[src/rtl/sub_pipe_pkg.sv]
// Shared definitions for the sub_pipe signed subtractor: default widths,
// the signed data type, saturation limits and the overflow-detect helper.
package sub_pipe_pkg;

  localparam int DW_DEF = 16;
  localparam int CW_DEF = 16;

  typedef logic signed [DW_DEF-1:0] data_t;

  localparam data_t SMAX = 16'sh7FFF;
  localparam data_t SMIN = 16'sh8000;

  // Overflow when the two MSBs of the sign-extended (DW+1)-bit difference disagree
  function automatic logic ovf_detect(input logic [1:0] top2);
    return top2[1] ^ top2[0];
  endfunction

endpackage

[src/rtl/pipe_stage.sv]
// Generic valid/ready register slice of width W; holds its contents while
// the downstream stalls and loads whenever it is empty or being drained.
module pipe_stage #(
  parameter int W = 8
) (
  input  logic         clk,
  input  logic         rst,
  input  logic         in_valid,
  output logic         in_ready,
  input  logic [W-1:0] din,
  output logic         out_valid,
  input  logic         out_ready,
  output logic [W-1:0] dout
);

  assign in_ready = !out_valid || out_ready;

  // Data only updates on a real transfer so a bubble never disturbs dout
  always_ff @(posedge clk or posedge rst) begin
    if (rst) begin
      out_valid <= 1'b0;
      dout      <= '0;
    end else if (in_ready) begin
      out_valid <= in_valid;
      if (in_valid) dout <= din;
    end
  end

endmodule

[src/rtl/sub_pipe.sv]
// Two-stage back-pressured signed subtractor dout = dina - dinb with overflow
// flag and saturating overflow counter. Define SUB_PIPE_SAT_EN to clamp on overflow.
module sub_pipe
  import sub_pipe_pkg::*;
#(
  parameter int DW = DW_DEF,
  parameter int CW = CW_DEF
) (
  input  logic          clk,
  input  logic          rst,
  input  logic          in_valid,
  output logic          in_ready,
  input  logic [DW-1:0] dina,
  input  logic [DW-1:0] dinb,
  output logic          out_valid,
  input  logic          out_ready,
  output logic [DW-1:0] dout,
  output logic          ovf,
  output logic [CW-1:0] ovf_cnt,
  input  logic          cnt_clr
);

  logic            s1_v;
  logic            s1_ready;
  logic            s2_load;
  logic [2*DW-1:0] s1_q;
  logic [DW:0]     s2_q;
  logic [DW-1:0]   opa;
  logic [DW-1:0]   opb;
  logic [DW:0]     diff;
  logic            ovf_w;
  logic [DW-1:0]   res;

  pipe_stage #(.W(2*DW)) u_s1 (
    .clk       (clk),
    .rst       (rst),
    .in_valid  (in_valid),
    .in_ready  (s1_ready),
    .din       ({dina, dinb}),
    .out_valid (s1_v),
    .out_ready (s2_load),
    .dout      (s1_q)
  );

  assign opa   = s1_q[2*DW-1:DW];
  assign opb   = s1_q[DW-1:0];
  assign diff  = {opa[DW-1], opa} - {opb[DW-1], opb};
  assign ovf_w = ovf_detect(diff[DW:DW-1]);

`ifdef SUB_PIPE_SAT_EN
  localparam logic [DW-1:0] SAT_MAX = {1'b0, {(DW-1){1'b1}}};
  localparam logic [DW-1:0] SAT_MIN = {1'b1, {(DW-1){1'b0}}};

  always_comb begin
    res = diff[DW-1:0];
    if (ovf_w) res = opa[DW-1] ? SAT_MIN : SAT_MAX;
  end
`else
  assign res = diff[DW-1:0];
`endif

  pipe_stage #(.W(DW+1)) u_s2 (
    .clk       (clk),
    .rst       (rst),
    .in_valid  (s1_v),
    .in_ready  (s2_load),
    .din       ({ovf_w, res}),
    .out_valid (out_valid),
    .out_ready (out_ready),
    .dout      (s2_q)
  );

  assign ovf      = s2_q[DW];
  assign dout     = s2_q[DW-1:0];
  assign in_ready = s1_ready && !rst;

  // Counts delivered overflowed results; clear wins over a same-cycle increment
  always_ff @(posedge clk or posedge rst) begin
    if (rst) begin
      ovf_cnt <= '0;
    end else if (cnt_clr) begin
      ovf_cnt <= '0;
    end else if (out_valid && out_ready && ovf && (ovf_cnt != {CW{1'b1}})) begin
      ovf_cnt <= ovf_cnt + CW'(1);
    end
  end

endmodule
[config.mk]
export PLATFORM = asap7
export DESIGN_NAME = sub_pipe
export DESIGN_NICKNAME = d
export VERILOG_FILES = /design/src/rtl/sub_pipe_pkg.sv /design/src/rtl/pipe_stage.sv /design/src/rtl/sub_pipe.sv
export SDC_FILE = /design/constraint.sdc
export NUM_CORES = 1
export LEC_CHECK = 0
export ABC_AREA = 0
export BUFFER_PORTS_ARGS = -buffer_cell BUFx4_ASAP7_75t_R
export CAP_MARGIN = 20
export CORE_ASPECT_RATIO = 1.5
export CORE_MARGIN = 1
export CORE_UTILIZATION = 50
export CORNER = WC
export CTS_CLUSTER_DIAMETER = 20
export DETAILED_ROUTE_END_ITERATION = 10
export PLACE_DENSITY = 0.7
export SETUP_SLACK_MARGIN = 40.0
export SYNTH_ARGS = -nofsm -noshare
export SYNTH_HDL_FRONTEND = slang
export SYNTH_SLANG_ARGS = --single-unit
[constraint.sdc]
# times in ps, capacitances in fF
create_clock -name clk -period 1480 [get_ports clk]
set_input_delay 74 -clock clk [delete_from_list [all_inputs] [get_ports clk]]
set_output_delay 74 -clock clk [all_outputs]
set_load 5 [all_outputs]
[asap7_excerpts/config.mk]
# From asap7/config.mk (excerpt)
# The design's config.mk overrides what is set with ?=.
export DONT_USE_CELLS          = *x1p*_ASAP7* *xp*_ASAP7*
export DONT_USE_CELLS          += SDF* ICG*
export IO_PLACER_H             ?= M4
export IO_PLACER_V             ?= M5
export PLACE_DENSITY ?= 0.60
export MIN_ROUTING_LAYER       ?= M2
export MIN_CLK_ROUTING_LAYER   ?= M4
export MAX_ROUTING_LAYER       ?= M7
[asap7_excerpts/tech.lef]
# From asap7/lef/asap7_tech_1x_201209.lef (excerpt)
LAYER M2
  TYPE ROUTING ;
  DIRECTION HORIZONTAL ;
  WIDTH 0.018 ;
  PITCH 0.045 0.036 ;
END M2
LAYER M3
  TYPE ROUTING ;
  DIRECTION VERTICAL ;
  PITCH 0.036 ;
  WIDTH 0.018 ;
END M3
LAYER M4
  TYPE ROUTING ;
  DIRECTION HORIZONTAL ;
  PITCH 0.048 ;
  WIDTH 0.024 ;
END M4
LAYER M5
  TYPE ROUTING ;
  DIRECTION VERTICAL ;
  PITCH 0.048 ;
  WIDTH 0.024 ;
END M5
LAYER M6
  TYPE ROUTING ;
  DIRECTION HORIZONTAL ;
  PITCH 0.064 ;
  WIDTH 0.032 ;
END M6
LAYER M7
  TYPE ROUTING ;
  DIRECTION VERTICAL ;
  PITCH 0.064 ;
  WIDTH 0.032 ;
  TYPE ROUTING ;
  DIRECTION VERTICAL ;
END M7
# From asap7/lef/asap7sc7p5t_28_R_1x_220121a.lef (excerpt)
SITE asap7sc7p5t
  CLASS CORE ;
  SIZE 0.054 BY 0.270 ;
END asap7sc7p5t
[asap7_excerpts/setRC.tcl]
# From asap7/setRC.tcl (excerpt)
# Resistance in kohm and capacitance in fF, per um of wire. Final timing uses extracted values instead.
set_layer_rc -layer M2 -resistance 4.62311E-02 -capacitance 1.84542E-01
set_layer_rc -layer M3 -resistance 3.63251E-02 -capacitance 1.53955E-01
set_layer_rc -layer M4 -resistance 2.03083E-02 -capacitance 1.89434E-01
set_layer_rc -layer M5 -resistance 1.93005E-02 -capacitance 1.71593E-01
set_layer_rc -layer M6 -resistance 1.18619E-02 -capacitance 1.76146E-01
set_layer_rc -layer M7 -resistance 1.25311E-02 -capacitance 1.47030E-01
set_wire_rc -signal -resistance 3.23151E-02 -capacitance 1.73323E-01
set_wire_rc -clock -resistance 5.13971E-02 -capacitance 1.44549E-01
[asap7_excerpts/cells.lib]
/* Parts of the Liberty data used for synthesis and timing (excerpt, values as in the source). It
   holds, for a selection of cell families, the type with the most instances after synthesis. It
   also covers part of the worst setup path after layout. Some of that path's arcs have their delay
   table, with only the index points near the path's slews and loads. Where several tables fit an
   arc's edges, the slowest sets its delay; tables that set no delay on this path are left out. All
   files have the units and conditions of the first. Other cells, attributes and tables are omitted.
   */
/* asap7/lib/NLDM/asap7sc7p5t_AO_RVT_SS_nldm_211120.lib.gz */
library (asap7sc7p5t_AO_RVT_SS_nldm_211120) {
  delay_model : table_lookup;
  capacitive_load_unit (1,ff);
  leakage_power_unit : "1pW";
  time_unit : "1ps";
  voltage_unit : "1V";
  nom_temperature : 100;
  nom_voltage : 0.63;
  operating_conditions (PVT_0P63V_100C) {
    process : 1;
    temperature : 100;
    voltage : 0.63;
  }
  lu_table_template (delay_template_7x7_x1) {
    variable_1 : input_net_transition;
    variable_2 : total_output_net_capacitance;
  }
  cell (AO21x1_ASAP7_75t_R) {
    area : 0.08748;
    leakage_power () {
      value : 1595.57;
    }
    pin (Y) {
      direction : output;
      function : "(A1 * A2) + (B)";
      max_capacitance : 46.08;
    }
    pin (A1) {
      direction : input;
      capacitance : 0.514506;
      rise_capacitance : 0.514506;
      fall_capacitance : 0.50706;
    }
    pin (A2) {
      direction : input;
      capacitance : 0.528252;
      rise_capacitance : 0.528014;
      fall_capacitance : 0.528252;
    }
    pin (B) {
      direction : input;
      capacitance : 0.529141;
      rise_capacitance : 0.525341;
      fall_capacitance : 0.529141;
    }
  }
  cell (AOI211x1_ASAP7_75t_R) {
    area : 0.17496;
    pin (Y) {
      direction : output;
      function : "(!A1 * !B * !C) + (!A2 * !B * !C)";
      max_capacitance : 46.08;
      timing () {
        related_pin : "C";
        timing_sense : negative_unate;
        timing_type : combinational;
        when : "(!A1 * A2 * !B)";
        cell_rise (delay_template_7x7_x1) {
          index_1 ("10, 20, 40, 80");
          index_2 ("0.72, 1.44");
          values ( \
            "19.5575, 26.5941", \
            "22.0572, 29.173", \
            "27.0546, 34.8074", \
            "33.493, 43.4256" \
          );
        }
      }
    }
    pin (A1) {
      direction : input;
      capacitance : 0.760731;
      rise_capacitance : 0.758134;
      fall_capacitance : 0.760731;
    }
    pin (A2) {
      direction : input;
      capacitance : 0.842862;
      rise_capacitance : 0.833361;
      fall_capacitance : 0.842862;
    }
    pin (B) {
      direction : input;
      capacitance : 0.820116;
      rise_capacitance : 0.811382;
      fall_capacitance : 0.820116;
    }
    pin (C) {
      direction : input;
      capacitance : 0.904409;
      rise_capacitance : 0.904409;
      fall_capacitance : 0.901558;
    }
  }
}
/* asap7/lib/NLDM/asap7sc7p5t_INVBUF_RVT_SS_nldm_220122.lib.gz */
library (asap7sc7p5t_INVBUF_RVT_SS_nldm_211120) {
  lu_table_template (delay_template_7x7_x1) {
    variable_1 : input_net_transition;
    variable_2 : total_output_net_capacitance;
  }
  cell (INVx1_ASAP7_75t_R) {
    area : 0.04374;
    leakage_power () {
      value : 707.158;
    }
    pin (Y) {
      direction : output;
      function : "!A";
      max_capacitance : 46.08;
      timing () {
        related_pin : "A";
        timing_sense : negative_unate;
        timing_type : combinational;
        cell_fall (delay_template_7x7_x1) {
          index_1 ("40, 80");
          index_2 ("0.72, 1.44, 2.88");
          values ( \
            "17.9629, 23.5335, 31.9242", \
            "24.2246, 32.2549, 44.0278" \
          );
        }
      }
    }
    pin (A) {
      direction : input;
      capacitance : 0.578766;
      rise_capacitance : 0.578766;
      fall_capacitance : 0.578112;
    }
  }
}
/* asap7/lib/NLDM/asap7sc7p5t_OA_RVT_SS_nldm_211120.lib.gz */
library (asap7sc7p5t_OA_RVT_SS_nldm_211120) {
  lu_table_template (delay_template_7x7_x1) {
    variable_1 : input_net_transition;
    variable_2 : total_output_net_capacitance;
  }
  cell (OA211x2_ASAP7_75t_R) {
    area : 0.11664;
    pin (Y) {
      direction : output;
      function : "(A1 * B * C) + (A2 * B * C)";
      max_capacitance : 92.16;
      timing () {
        related_pin : "C";
        timing_sense : positive_unate;
        timing_type : combinational;
        when : "(A1 * A2 * B)";
        cell_fall (delay_template_7x7_x1) {
          index_1 ("20, 40, 80, 160");
          index_2 ("1.44, 2.88");
          values ( \
            "60.2558, 66.5479", \
            "67.6786, 73.9354", \
            "82.7357, 88.9136", \
            "109.168, 115.834" \
          );
        }
      }
    }
    pin (A1) {
      direction : input;
      capacitance : 0.452518;
      rise_capacitance : 0.450054;
      fall_capacitance : 0.452518;
    }
    pin (A2) {
      direction : input;
      capacitance : 0.481403;
      rise_capacitance : 0.481403;
      fall_capacitance : 0.480953;
    }
    pin (B) {
      direction : input;
      capacitance : 0.364942;
      rise_capacitance : 0.364942;
      fall_capacitance : 0.359935;
    }
    pin (C) {
      direction : input;
      capacitance : 0.375156;
      rise_capacitance : 0.375156;
      fall_capacitance : 0.368269;
    }
  }
  cell (OA21x2_ASAP7_75t_R) {
    area : 0.10206;
    leakage_power () {
      value : 2495.68;
    }
    pin (Y) {
      direction : output;
      function : "(A1 * B) + (A2 * B)";
      max_capacitance : 92.16;
    }
    pin (A1) {
      direction : input;
      capacitance : 0.513005;
      rise_capacitance : 0.508331;
      fall_capacitance : 0.513005;
    }
    pin (A2) {
      direction : input;
      capacitance : 0.542924;
      rise_capacitance : 0.542924;
      fall_capacitance : 0.542145;
    }
    pin (B) {
      direction : input;
      capacitance : 0.531608;
      rise_capacitance : 0.531608;
      fall_capacitance : 0.525547;
    }
  }
}
/* asap7/lib/NLDM/asap7sc7p5t_SEQ_RVT_SS_nldm_220123.lib */
library (asap7sc7p5t_SEQ_RVT_SS_nldm_220123) {
  cell (DFFASRHQNx1_ASAP7_75t_R) {
    area : 0.37908;
    leakage_power () {
      value : 4004.39;
    }
    pin (QN) {
      direction : output;
      function : "IQN";
      max_capacitance : 46.08;
    }
    pin (CLK) {
      direction : input;
      capacitance : 0.433982;
      rise_capacitance : 0.433982;
      fall_capacitance : 0.433396;
    }
    pin (D) {
      direction : input;
      capacitance : 0.527811;
      rise_capacitance : 0.527811;
      fall_capacitance : 0.521693;
    }
    pin (RESETN) {
      direction : input;
      capacitance : 0.704025;
      rise_capacitance : 0.704025;
      fall_capacitance : 0.701066;
    }
    pin (SETN) {
      direction : input;
      capacitance : 1.02641;
      rise_capacitance : 1.02641;
      fall_capacitance : 1.0259;
    }
    ff (IQN,IQNN) {
      clear : "!SETN";
      clocked_on : "CLK";
      next_state : "!D";
      preset : "!RESETN";
    }
  }
}
/* asap7/lib/NLDM/asap7sc7p5t_SIMPLE_RVT_SS_nldm_211120.lib.gz */
library (asap7sc7p5t_SIMPLE_RVT_SS_nldm_211120) {
  lu_table_template (delay_template_7x7_x1) {
    variable_1 : input_net_transition;
    variable_2 : total_output_net_capacitance;
  }
  cell (AND2x2_ASAP7_75t_R) {
    area : 0.08748;
    pin (Y) {
      direction : output;
      function : "(A * B)";
      max_capacitance : 92.16;
      timing () {
        related_pin : "B";
        timing_sense : positive_unate;
        timing_type : combinational;
        cell_rise (delay_template_7x7_x1) {
          index_1 ("5, 10, 20");
          index_2 ("1.44, 2.88, 5.76");
          values ( \
            "27.9971, 33.6814, 43.6938", \
            "29.6422, 35.3243, 45.3045", \
            "32.8624, 38.5289, 48.544" \
          );
        }
      }
    }
    pin (A) {
      direction : input;
      capacitance : 0.447496;
      rise_capacitance : 0.447496;
      fall_capacitance : 0.437154;
    }
    pin (B) {
      direction : input;
      capacitance : 0.490388;
      rise_capacitance : 0.489888;
      fall_capacitance : 0.490388;
    }
  }
  cell (FAx1_ASAP7_75t_R) {
    area : 0.20412;
    pin (CON) {
      direction : output;
      function : "(!A * !B) + (!A * !CI) + (!B * !CI)";
      max_capacitance : 46.08;
    }
    pin (SN) {
      direction : output;
      function : "(A * B * !CI) + (A * !B * CI) + (!A * B * CI) + (!A * !B * !CI)";
      max_capacitance : 46.08;
      timing () {
        related_pin : "CI";
        timing_sense : positive_unate;
        timing_type : combinational;
        when : "(!A * B)";
        cell_fall (delay_template_7x7_x1) {
          index_1 ("20, 40");
          index_2 ("1.44, 2.88");
          values ( \
            "82.4697, 126.206", \
            "87.9102, 131.954" \
          );
        }
      }
    }
    pin (A) {
      direction : input;
      capacitance : 1.68142;
      rise_capacitance : 1.68142;
      fall_capacitance : 1.67812;
    }
    pin (B) {
      direction : input;
      capacitance : 1.83977;
      rise_capacitance : 1.83875;
      fall_capacitance : 1.83977;
    }
    pin (CI) {
      direction : input;
      capacitance : 1.3961;
      rise_capacitance : 1.3915;
      fall_capacitance : 1.3961;
    }
  }
  cell (XNOR2x2_ASAP7_75t_R) {
    area : 0.16038;
    pin (Y) {
      direction : output;
      function : "(A * B) + (!A * !B)";
      max_capacitance : 92.16;
      timing () {
        related_pin : "B";
        timing_sense : negative_unate;
        timing_type : combinational;
        when : "!A";
        cell_rise (delay_template_7x7_x1) {
          index_1 ("40, 80, 160");
          index_2 ("1.44, 2.88");
          values ( \
            "52.4053, 57.6436", \
            "60.2124, 65.4359", \
            "70.7101, 75.972" \
          );
        }
      }
    }
    pin (A) {
      direction : input;
      capacitance : 0.902191;
      rise_capacitance : 0.901377;
      fall_capacitance : 0.902191;
    }
    pin (B) {
      direction : input;
      capacitance : 0.858791;
      rise_capacitance : 0.858791;
      fall_capacitance : 0.773648;
    }
  }
}
Cells and area after synthesis, for the excerpt's cell types --
Cells by type:
- DFFASRHQNx1 | number 67, area 25.398 um2
- INVx1 | number 65, area 2.843 um2
- OA21x2 | number 40, area 4.082 um2
- AO21x1 | number 38, area 3.324 um2
- AND2x2 | number 25, area 2.187 um2
- XNOR2x2 | number 22, area 3.528 um2
- OA211x2 | number 11, area 1.283 um2
- AOI211x1 | number 3, area 0.525 um2
- FAx1 | number 2, area 0.408 um2
- other types (25) | number 146, area 15.236 um2
- total | number 419, area 58.816 um2

Cell delays on the worst setup path of the routed design --
Extracted parasitics: loads include the wires, and delays are computed at the effective capacitance, not at the whole load.
Start of the path: path type flip-flop to flip-flop, clock arrival at the launching flip-flop 89.0 ps
Arc by arc:
- DFFASRHQNx1 | arc CLK -> QN, edge in and out rise -> rise, input wire delay 0.0 ps, input transition 30.9 ps, output load 3.00 fF, arc delay 107.2 ps, output arrival 196.2 ps
- INVx1 | arc A -> Y, edge in and out rise -> fall, input wire delay 0.1 ps, input transition 64.4 ps, output load 2.73 fF, arc delay 38.0 ps, output arrival 234.4 ps
- OA211x2 | arc C -> Y, edge in and out fall -> fall, input wire delay 0.3 ps, input transition 42.6 ps, output load 1.07 fF, arc delay 67.0 ps, output arrival 301.7 ps
- AOI211x1 | arc C -> Y, edge in and out fall -> rise, input wire delay 0.1 ps, input transition 22.1 ps, output load 1.40 fF, arc delay 29.3 ps, output arrival 331.1 ps
- OAI21x1 | arc B -> Y, edge in and out rise -> fall, input wire delay 0.2 ps, input transition 44.4 ps, output load 2.91 fF, arc delay 34.0 ps, output arrival 365.3 ps
- AO21x1 | arc A1 -> Y, edge in and out fall -> fall, input wire delay 0.7 ps, input transition 40.5 ps, output load 3.36 fF, arc delay 54.9 ps, output arrival 420.8 ps
- AO221x1 | arc A1 -> Y, edge in and out fall -> fall, input wire delay 0.4 ps, input transition 42.3 ps, output load 0.47 fF, arc delay 49.2 ps, output arrival 470.5 ps
- OA211x2 | arc B -> Y, edge in and out fall -> fall, input wire delay 0.0 ps, input transition 16.3 ps, output load 1.42 fF, arc delay 56.3 ps, output arrival 526.8 ps
- FAx1 | arc CI -> SN, edge in and out fall -> fall, input wire delay 0.1 ps, input transition 23.9 ps, output load 1.77 fF, arc delay 93.3 ps, output arrival 620.3 ps
- XNOR2x2 | arc B -> Y, edge in and out fall -> rise, input wire delay 0.1 ps, input transition 89.3 ps, output load 0.50 fF, arc delay 58.0 ps, output arrival 678.4 ps
- AND2x2 | arc B -> Y, edge in and out rise -> rise, input wire delay 0.0 ps, input transition 16.5 ps, output load 0.60 fF, arc delay 28.4 ps, output arrival 706.8 ps
- AO21x1 | arc B -> Y, edge in and out rise -> rise, input wire delay 0.0 ps, input transition 18.2 ps, output load 0.58 fF, arc delay 23.4 ps, output arrival 730.3 ps
End of the path: arrival 730.3 ps, required time 1541.1 ps, slack 810.8 ps

==> results.md <==
Outcome:
- The run finished with clean final reports.

Setup path:
- For the worst setup path, the data required time is around 1500 ps.
- Along the worst path, the maximum fanout reaches 4.
- The endpoint arrival time on the critical path is 730 ps.
- The type of destination of the critical path is a register.
- The launch point of the worst reg-to-reg path is u_s1.dout[21].
- The endpoint identified for the worst register-to-register timing path is u_s2.dout[16].
- STA classifies the critical path startpoint as a register.
- The setup check on the worst reg-to-reg path leaves a slack of 811 ps.
- The critical path is of the reg2reg type.
- The number of cells on the worst reg-to-reg path is 11.

Drt:
- The vias after detailed routing is 3913.
- After detailed routing, the wire length on M2 is around 380 um.
- After detailed routing, the average wire length per cell comes to ~1.6 um.
- The count of antenna-violating nets left after detailed routing is 0.
- Dividing the detail-routed via count by the number of cells gives 6.01.
- The M3 wirelength from detailed routing is ~540 um.
- The detailed router finished its first iteration with 83 violations.
- Signal routing reaches up to M5.
- The M4 layer wire length in the routed design is ~70 um.
- Before antenna repair, the detailed router went through 3 iterations.
- The post-detailed-route DRC marker count is 0.
- Summed over all layers, the routed wires come to between 1000 and 1500 um.

Die:
- 72 I/O pins were placed.
- Measured along the y axis, the die boundary spans 15.3 um.
- In this run the core area contains between 40 and 50 standard-cell rows.
- In this run the standard cell core region covers between 100 and 150 sq um.
- The starting density of the core is 0.516.
- The die covers 166 sq um.
- The die is 10.9 um wide.

Synth:
- The flip-flop and latch count after synthesis is 67.
- The number of distinct library cell variants in the gate-level netlist after synthesis is 34.
- A synthesized cell averages roughly 0.14 sq um.
- The sequential share of the synthesized area is 0.432.
- The post-synthesis instance area is approximately 59 sq um.
- Synthesis produced a netlist whose cell count is 419.
- In the synthesized netlist the dominant register cell turns out to be DFFASRHQNx1_ASAP7_75t_R.
- The post-synthesis async set-or-reset flop share is 1.00.
- The total number of yosys warnings is 1.

STA:
- Setup repair after global routing left no endpoint under its margin.
- Dividing the final minimum period by the clock period gives 0.452.
- The count of endpoints failing hold in the final timing report is 0.
- The final-report setup violation count is 0.
- For the pin with the worst max-slew slack, the measured transition is about 210 ps.
- The headroom to the max-slew limit is 0.350.
- Setup total negative slack on the finished layout was measured at 0 ps.
- The worst setup slack after layout is a little over 800 ps.
- Across the routed clock network, the largest skew measured is a little under 7 ps.
- The clock period minus final worst setup slack is between 600 and 700 ps.
- For this run, the top clock speed supported by timing is between 1000 and 1500 MHz.
- The final-report max-slew violation count is 0.

Hold path:
- For hold timing, the worst endpoint is ovf_cnt[15].
- The number of stages on the worst hold path is 3.
- The type of the worst min-delay path is in2reg.
- The worst hold path begins at cnt_clr.

Place:
- At the placement stage, the worst setup path has a slack of a little over 800 ps.
- At the end of routability-driven placement, the weighted congestion stood at slightly above 0.5.
- The number of buffer cells added on primary ports is 71.
- The post-DP HPWL is between 800 and 900 um.
- The number of placed instances with taps included is about 630.
- The placed instances occupy a cell area of 70.0 sq um.

Power:
- In this run the static leakage power is ~700 nW.
- The power per standard cell area is approximately 2100 nW/um^2.
- VDD sags by at most roughly 0.75 mV.

Finish:
- The finished cells cover roughly 70 sq um.
- The final standard cell count with taps included and fillers excluded is between 600 and 700.
- The sequential cells in the finished layout cover a total of about 25 sq um.
- Of the cells placed in the final design, the portion with a size suffix greater than 1 is 0.389.
- The area of combinational cells with multiple inputs is 28.5 sq um.
- The layout overhead on the synthesized area is 22.3%.
- At the end of the flow, the number of nets in the layout was roughly 590.
- The number of fill cells in the layout is approximately 680.
- The count of antenna diodes in the layout is 0.

Global routing:
- The first-pass GRT wire length is 1770 um.
- The aggregate global-route resource usage is 0.0808.
- The number of global-route vias before repair came to roughly 3900.
- The sum of overflow across all layers after global routing is 0.
- Entering global routing, the biggest net connects 39 pins.

Clock network:
- The TritonCTS clock tree is done.
- The clock network latency to the later pin of the worst-skew pair is 91 ps.
- After clock tree synthesis, the repair step resized 0 gates.
- The clock passes through at most 2 buffers.
- The clock net sink count is 67.
- The post-CTS repair timing setup buffer count is 0.
- The root buffer cell chosen for the clock tree is BUFx4_ASAP7_75t_R.
- Clock-pin slew was measured on the worst setup and hold paths at approximately 33 ps.
- The number of levels in the clock H-tree is 3.
- Clock tree synthesis inserted a total of 9 buffers.

Job:
- The number of violations of the max-capacitance limit is 0.
[synth_stat cells, types with 3 or more instances]
master                   number  area [sq um]
DFFASRHQNx1_ASAP7_75t_R      67          25.4
INVx1_ASAP7_75t_R            65          2.84
OA21x2_ASAP7_75t_R           40          4.08
AO21x1_ASAP7_75t_R           38          3.32
NAND2x1_ASAP7_75t_R          33          2.89
AND2x2_ASAP7_75t_R           25          2.19
XNOR2x2_ASAP7_75t_R          22          3.53
BUFx2_ASAP7_75t_R            16          1.17
OR3x1_ASAP7_75t_R            13          1.14
OA211x2_ASAP7_75t_R          11          1.28
OAI21x1_ASAP7_75t_R          11          1.28
AND3x1_ASAP7_75t_R            9         0.787
MAJx2_ASAP7_75t_R             8          1.05
AOI21x1_ASAP7_75t_R           6         0.700
NOR2x1_ASAP7_75t_R            6         0.525
XOR2x2_ASAP7_75t_R            6         0.962
BUFx6f_ASAP7_75t_R            5         0.729
OR4x1_ASAP7_75t_R             5         0.510
AO22x1_ASAP7_75t_R            4         0.525
OR2x2_ASAP7_75t_R             4         0.350
AND4x1_ASAP7_75t_R            3         0.306
AOI211x1_ASAP7_75t_R          3         0.525
OR3x2_ASAP7_75t_R             3         0.306
[power by group]
part | total [mW] | internal [mW] | leakage [nW] | switching, mW
Sequential | 0.0519 | 0.0459 | 161 | 0.00589
Clock | 0.0300 | 0.0155 | 30.2 | 0.0144
Combinational | 0.0719 | 0.0365 | 524 | 0.0349
[sequential cells by signal, indices dropped and copies added (netlist names)]
register        count
u_s2.out_valid      1
u_s2.dout          17
ovf_cnt            16
u_s1.dout          32
u_s1.out_valid      1
[cell usage in the layout, fill, tap and decap left out, drive strengths merged]
cell / count
OR2: 4
XOR2: 6
AO32: 2
OR4: 7
DFFASRHQN: 67
TIEHI: 67
XNOR2: 22
AO221: 2
MAJ: 8
INV: 68
AOI211: 3
NAND2: 33
AO21: 38
AOI22: 1
NOR2: 6
AND3: 9
AO211: 2
BUF: 89
FA: 2
AO22: 4
OAI22: 1
OA21: 40
AND2: 25
NOR3: 1
OR3: 16
AND4: 3
OAI21: 11
AOI221: 1
OA211: 11
AOI21: 6
[how the worst max path moves through the flow]
| stage | depth (start not counted) | end | slack, ps | start |
|---|---|---|---|---|
| floorplan | 12 | u_s2.dout[16] | 819 | u_s1.dout[10] |
| global placement | 11 | u_s2.dout[16] | 828 | u_s1.dout[21] |
| detailed placement | 11 | u_s2.dout[16] | 814 | u_s1.dout[21] |
| CTS | 11 | u_s2.dout[16] | 810 | u_s1.dout[21] |
| global route | 11 | u_s2.dout[16] | 789 | u_s1.dout[2] |
| finish | 11 | u_s2.dout[16] | 811 | u_s1.dout[21] |
[what timing repair did]
action	4_1_cts	5_1_grt
hold buffers	1	1
endpoints found under the setup margin	0	0
hold endpoints to repair	1	1
[critical path, cell delays in order, from the launching register on]
cell	delay, ps
DFFASRHQNx1_ASAP7_75t_R	107
INVx1_ASAP7_75t_R	38
OA211x2_ASAP7_75t_R	67
AOI211x1_ASAP7_75t_R	29
OAI21x1_ASAP7_75t_R	34
AO21x1_ASAP7_75t_R	55
AO221x1_ASAP7_75t_R	49
OA211x2_ASAP7_75t_R	56
FAx1_ASAP7_75t_R	93
XNOR2x2_ASAP7_75t_R	58
AND2x2_ASAP7_75t_R	28
AO21x1_ASAP7_75t_R	23
[metrics by stage]
stage / hold WS (ps) / util / power (mW)
final: 19.0 / 0.631 / 0.154
after global placement: 88.3 / 0.614 / 0.124
after global routing: 15.5 / 0.631 / 0.159
after CTS: 2.03 / 0.630 / 0.155
after floorplan: 62.9 / - / 0.110
after detailed placement: 89.7 / 0.614 / 0.125
[kinds of logic after synthesis]
family,count (synthesis),synth area share
flops,67,0.432
simple gates,104,0.160
compound gates,122,0.225
fa+ha+maj,10,0.0248
xor+xnor,28,0.0764
buf+inv,87,0.0821
other cells,1,0.000744
[layer usage]
metal | vias up | global-route usage
M1 | 1571 | -
M2 | 2131 | 0.164
M3 | 174 | 0.172
M4 | 37 | 0.0303
M5 | 0 | 0.0273
M6 | 0 | 0
M7 | - | 0
[area by class of cell]
type,count,area share
Timing Repair Buffer,76,0.106
Clock inverter,3,0.00324
Tie cell,67,0.0407
Tap cell,96,0.0389
Clock buffer,13,0.0215
Inverter,65,0.0399
Multi-Input combinational cell,264,0.397
Sequential cell,67,0.353
Power figures use the tool's default switching activity.
